**config.mk**
```make
export PLATFORM = asap7
export DESIGN_NAME = alu
export DESIGN_NICKNAME = d
export VERILOG_FILES = /design/src/rtl/alu.sv
export SDC_FILE = /design/constraint.sdc
export NUM_CORES = 2
export LEC_CHECK = 0
export BUFFER_PORTS_ARGS = -buffer_cell BUFx2_ASAP7_75t_R
export CELL_PAD_IN_SITES_DETAIL_PLACEMENT = 0
export CELL_PAD_IN_SITES_GLOBAL_PLACEMENT = 1
export CORE_MARGIN = 1
export CORE_UTILIZATION = 25
export CORNER = TC
export DETAILED_ROUTE_END_ITERATION = 8
export PLACE_DENSITY_LB_ADDON = 0.1
export SLEW_MARGIN = 20
export SYNTH_ARGS = -nofsm -noshare
export SYNTH_HDL_FRONTEND = slang
export SYNTH_SLANG_ARGS = --single-unit
```
**constraint.sdc**
```tcl
# times in ps, capacitances in fF
create_clock -name clk -period 8290 [get_ports clk]
set_input_delay 414.5 -clock clk [delete_from_list [all_inputs] [get_ports clk]]
set_output_delay 414.5 -clock clk [all_outputs]
set_load 10 [all_outputs]
```
**src/rtl/alu.sv**
```systemverilog
// Registered 4-function unsigned ALU: 32-bit operands, result truncated to 16 bits, one cycle latency.
// Optional registered ALU_Zero/ALU_Ovf flag outputs are enabled by defining ALU_FLAGS_EN.
module alu (
    input  logic        clk,
    input  logic        reset,
    input  logic [31:0] A,
    input  logic [31:0] B,
    input  logic [1:0]  ALU_Sel,
    output logic [15:0] ALU_Out
`ifdef ALU_FLAGS_EN
    ,
    output logic        ALU_Zero,
    output logic        ALU_Ovf
`endif
);

    typedef enum logic [1:0] {
        OP_ADD = 2'b00,
        OP_SUB = 2'b01,
        OP_MUL = 2'b10,
        OP_DIV = 2'b11
    } op_t;

    op_t         op;
    logic [15:0] res;

    assign op = op_t'(ALU_Sel);

    // Low 16 bits of add/sub/mul depend only on the operands' low halves.
    always_comb begin
        res = '0;
        case (op)
            OP_ADD: res = A[15:0] + B[15:0];
            OP_SUB: res = A[15:0] - B[15:0];
            OP_MUL: res = A[15:0] * B[15:0];
            OP_DIV: res = (B == '0) ? 16'hFFFF : 16'(A / B);
            default: res = '0;
        endcase
    end

    always_ff @(posedge clk or posedge reset) begin
        if (reset) ALU_Out <= '0;
        else       ALU_Out <= res;
    end

`ifdef ALU_FLAGS_EN
    logic        ovf;
    logic [32:0] sum;
    logic [31:0] diff;
    logic [63:0] prod;

    assign sum  = {1'b0, A} + {1'b0, B};
    assign diff = A - B;
    assign prod = {32'b0, A} * {32'b0, B};

    // Quotient exceeds 16 bits exactly when A >= B * 2^16, i.e. A[31:16] >= B.
    always_comb begin
        ovf = 1'b0;
        case (op)
            OP_ADD: ovf = (sum > 33'h0_0000_FFFF);
            OP_SUB: ovf = (A < B) || (diff > 32'h0000_FFFF);
            OP_MUL: ovf = (prod > 64'h0000_0000_0000_FFFF);
            OP_DIV: ovf = (B == '0) || ({16'b0, A[31:16]} >= B);
            default: ovf = 1'b0;
        endcase
    end

    always_ff @(posedge clk or posedge reset) begin
        if (reset) begin
            ALU_Zero <= 1'b0;
            ALU_Ovf  <= 1'b0;
        end else begin
            ALU_Zero <= (res == '0);
            ALU_Ovf  <= ovf;
        end
    end
`endif

endmodule

```
# Yosys cells after proc, flatten, opt, wreduce, memory -nomap -nowiden
# Cells that the tools add are included.
[word_totals]
regBits = 16
in_bits = 68
output_inout_bits = 16
elab_cells = 12
[op_classes]
n_addsub = 2
n_mul = 1
n_div = 1
n_eq_ne = 3
n_mux = 2
reduce_logical = 2
[ops]
columns = ["cell", "n"]
rows = [
  ["16-bit case mux with 4 select lines", 1],
  ["32-bit by 32-bit divider with 32-bit output", 1],
  ["32-bit logical NOT", 1],
  ["16-bit adder", 1],
  ["16-bit by 16-bit multiplier with 16-bit output", 1],
  ["16-bit 2-to-1 mux", 1],
  ["16-bit subtractor", 1],
  ["2-bit == test, second input constant", 2],
  ["2-bit by 1-bit == test with 1-bit output, second input constant", 1],
  ["2-bit logical NOT", 1],
]

# Depth between registers and ports, before layout
[depth]
word_depth = 3
ltp_mapped = 266
ltp_nobuf = 230

# Worst setup path before layout
# No wires, ideal clock.
[synth_timing]
path_type = "input to register"
startpoint = "input port B[1]"
endpoint = "register ALU_Out[0]"
setup_time_ps = 19.2
arrival_time_ps = 8195.8
required_time_ps = 8270.8
setup_slack_ps = 74.9
stages = 250
n_path_buf = 29
path_cell_list = "BUFx2 BUFx2 INVx1 BUFx2 BUFx2 BUFx2 BUFx2 BUFx2 FAx1 AND2x2 OR2x2 OR4x1 OR3x1 XNOR2x1 FAx1 INVx1 OR3x1 OA31x2 (+214 left out) OA21x2 OA21x2 OA21x2 OA21x2 OA211x2 OA21x2 OA21x2 NOR2x1 NOR2x1 XNOR2x2 AND2x2 XNOR2x1 XNOR2x2 OR4x1 AO21x1 OA211x2 OAI21x1 AO222x2"
[synth_between]
elab_chain_cells = 3
word_cells_on_any_way = 4
classes_between = "div: 1; mux: 2; reduce/logical: 1"
[synth_lines]
columns = ["item", "line", "text"]
rows = [
  ["start, declared", "7", "input logic [31:0] B,"],
  ["32-bit by 32-bit divider with 32-bit output / 32-bit logical NOT (equally long branches)", "36", "OP_DIV: res = (B == '0) ? 16'hFFFF : 16'(A / B);"],
  ["16-bit 2-to-1 mux *", "36", ""],
  ["16-bit case mux with 4 select lines *", "32", "case (op)"],
  ["named net res[0]", "25", "logic [15:0] res;"],
  ["end signal, assigned", "43", "else ALU_Out <= res;"],
  ["end, declared", "9", "output logic [15:0] ALU_Out"],
]
# The timed path passes the listed nets; every way through them passes the cells marked *.

# Worst setup path after layout
[layout_timing]
startpoint = "input port B[2]"
endpoint = "register ALU_Out[0]"
# The elaborated chain is that of the path after synthesis.

==> impl_metrics.py <==
metrics = {
    "route": {
        "drc": 0,
        "drt-total-wl_um": 28900,
        "route.m4.wl_um": 1110,
        "wl_m3_um": 15000,
        "wl_m2_um": 12400,
        "viasPerCell": 8.58,
        "drt_iter0_markers": 930,
        "vias": 65700,
        "avgRoutedWirePerCell_um": 3.77,
        "first_pass_iters": 4,
        "ant_nets": 0,
    },
    "timing": {
        "fin_crit_ps": 8101,
        "finalSetupTns_ps": 0,
        "finalHoldViolations": 0,
        "holdWs_ps": 430,
        "setup_viol": 0,
        "worstMarginPinSlew_ps": 262,
        "relSlewSlack": 0.180,
        "post-route-period-util": 0.977,
        "fmax_mhz": 123,
        "finalMaxSlewViolations": 0,
    },
    "floorplanning": {
        "floorplan.die_area_mm2": 0.00331,
        "core-area_mm2": 0.00307,
        "start_util": 0.251,
        "dieWidth_um": 57.5,
        "io_pins": 84,
        "die_h_um": 57.5,
        "rows": 205,
    },
    "power": {
        "power.total_uw": 201,
        "power_density_mw_per_mm2": 245,
        "ir_drop_mv": 0.267,
        "p_leak_uw": 0.663,
    },
    "synth": {
        "synth.top_cells.by_area": "XNOR2x2 23%, AND2x2 7.0%, OA21x2 5.9%",
        "syn_avg_cell_area_um2": 0.114,
        "synth_top_area_frac": 0.230,
        "ys_ff_latch": 16,
        "yosys.area.top_type": "XNOR2x2",
        "synth_flop_cell": "DFFASRHQNx1",
        "syn_inst": 6790,
        "synthArstFlopShare": 1.00,
        "ys_warn_count": 1,
        "synth_seq_area_share": 0.00787,
        "mappedNetlistArea_um2": 771,
        "synth_cell_types": 55,
    },
    "global_routing": {
        "gr-total-overflow": 0,
        "grt_use_total": 0.0996,
        "grt_pass1_vias": 56800,
        "grt_pass1_wl_um": 39300,
        "grt_max_degree": 54,
    },
    "cts": {
        "clkSinkCount": 16,
        "cts-buffers-inserted": 3,
        "tritoncts": "done",
        "root_buffer": "BUFx16f",
        "clk_pin_slew_ps": 21,
        "clk_path_buf_depth": 2,
        "cts_max_level": 1,
    },
    "worst_setup_path": {
        "arrival_ps": 8128,
        "cp_top_family": "compound AO/OA/AOI/OAI gates",
        "cp_slowest_stage_delay_ps": 60,
        "worstSetupStartpointType": "primary input",
        "cp_slowest_cell": "AO221x2",
        "critPathMaxFanout": 22,
        "cp_common_cell": "XNOR2x2",
        "crit_type": "in -> reg",
        "crit_buf_inv": 25,
        "critPathCaptureType": "flip-flop",
        "cp.required_ps": 8317,
    },
    "finish": {
        "syn_to_final_growth_pct": 6.41,
        "largest_reg_flops": 16,
        "top_register": "ALU_Out",
        "num_antenna_cells": 0,
        "reg_top3": "ALU_Out x16",
        "final_net_count": 7199,
        "drive_gt1_frac": 0.556,
        "fillCellCount": 14700,
    },
    "placed_design": {
        "hpwl_um": 23300,
        "finalWeightedCongestion": 0.580,
        "port_buffers": 83,
    },
    "job": {
        "maxCapViolations": 0,
    },
    "min_path": {
        "hold_class": "in -> async",
    },
    "run_status": {
        "status": "completed",
    },
}
## worst paths after layout
path	start	endpoint	cells after the start
worst max-delay path	B[2]	ALU_Out[0]	243
worst min-delay path	reset	ALU_Out[11]	2
max in group asynchronous	reset	ALU_Out[5]	2
min in group clk	ALU_Sel[1]	ALU_Out[1]	3
## synthesized netlist by cell type (83+ instances only)
master / instances
AND2x2: 615
AND3x1: 242
AND4x1: 83
AO21x1: 464
AOI21x1: 177
BUFx2: 345
FAx1: 97
INVx1: 422
MAJx2: 341
NAND2x1: 494
NAND3x1: 89
NOR2x1: 200
OA211x2: 138
OA21x2: 445
OAI21x1: 155
OR2x2: 218
OR3x1: 236
OR4x1: 88
XNOR2x2: 1104
XOR2x2: 111
## what timing repair did
action	in CTS	in global routing
pin swaps	0	113
hold buffers	0	0
gates resized for setup	1	73
cloned	0	13
setup buffers	0	97
endpoints found under the setup margin	1	2
## power by group
part / switching (µW) / total (µW) / leakage (µW) / internal [µW]
registers: 0.764 / 4.12 / 0.00286 / 3.35
logic: 94.6 / 192 / 0.658 / 97.1
clock network: 1.71 / 4.63 / 0.00177 / 2.91
total: 97.1 / 201 / 0.663 / 103
## layout by cell type (no fill, tap or decap), types with 86 or more instances in the layout
master / n
XNOR2x2: 1104
AND2x2: 611
BUFx3: 496
NAND2x1: 491
OA21x2: 447
AO21x1: 447
INVx1: 402
MAJx2: 341
AND3x1: 237
OR3x1: 233
OR2x2: 217
NOR2x1: 198
AOI21x1: 177
OAI21x1: 155
OA211x2: 138
XOR2x2: 111
FAx1: 97
OR4x1: 86
## kinds of logic (layout without fill, tap and decap cells)
| group | Yosys count | in the layout | share of synthesized area |
|---|---|---|---|
| other | 1 | 16 | 0.0000567 |
| adder cells (fa/ha/maj) | 438 | 438 | 0.0837 |
| flip-flops | 16 | 16 | 0.00787 |
| AND/OR/NAND/NOR | 2395 | 2396 | 0.291 |
| buffers and inverters | 839 | 1060 | 0.0663 |
| AO/OA/AOI/OAI | 1862 | 1868 | 0.292 |
| XOR/XNOR | 1239 | 1239 | 0.258 |
## routing by layer
metal | share of wire | global-route usage
M4 | 0.039 | 0.00722
M2 | 0.43 | 0.238
M3 | 0.52 | 0.222
M5 | 0.012 | 0.00855
M7 | 0 | 0
M6 | 0 | 0
## layout make-up
cell class,count,area (µm²),area share
Sequential cell,16,6.07,0.00739
Timing Repair Buffer,634,58.8,0.0716
Tap cell,617,18.0,0.0219
Inverter,422,18.9,0.0230
Clock buffer,4,1.14,0.00139
Multi-Input combinational cell,5941,717,0.874
Tie cell,16,0.700,0.000853
## through the flow
stage	setup slack [ps]	util	std cells	cell area [µm²]
after floorplan	74.9	-	6805	772
after global placement	-22.7	0.262	7531	805
after detailed placement	-52.0	0.262	7532	805
after CTS	11.0	0.263	7536	806
after global routing	-7.56	0.267	7650	820
final	189	0.267	7650	820
No activity file was read; power rests on OpenSTA's default activity.
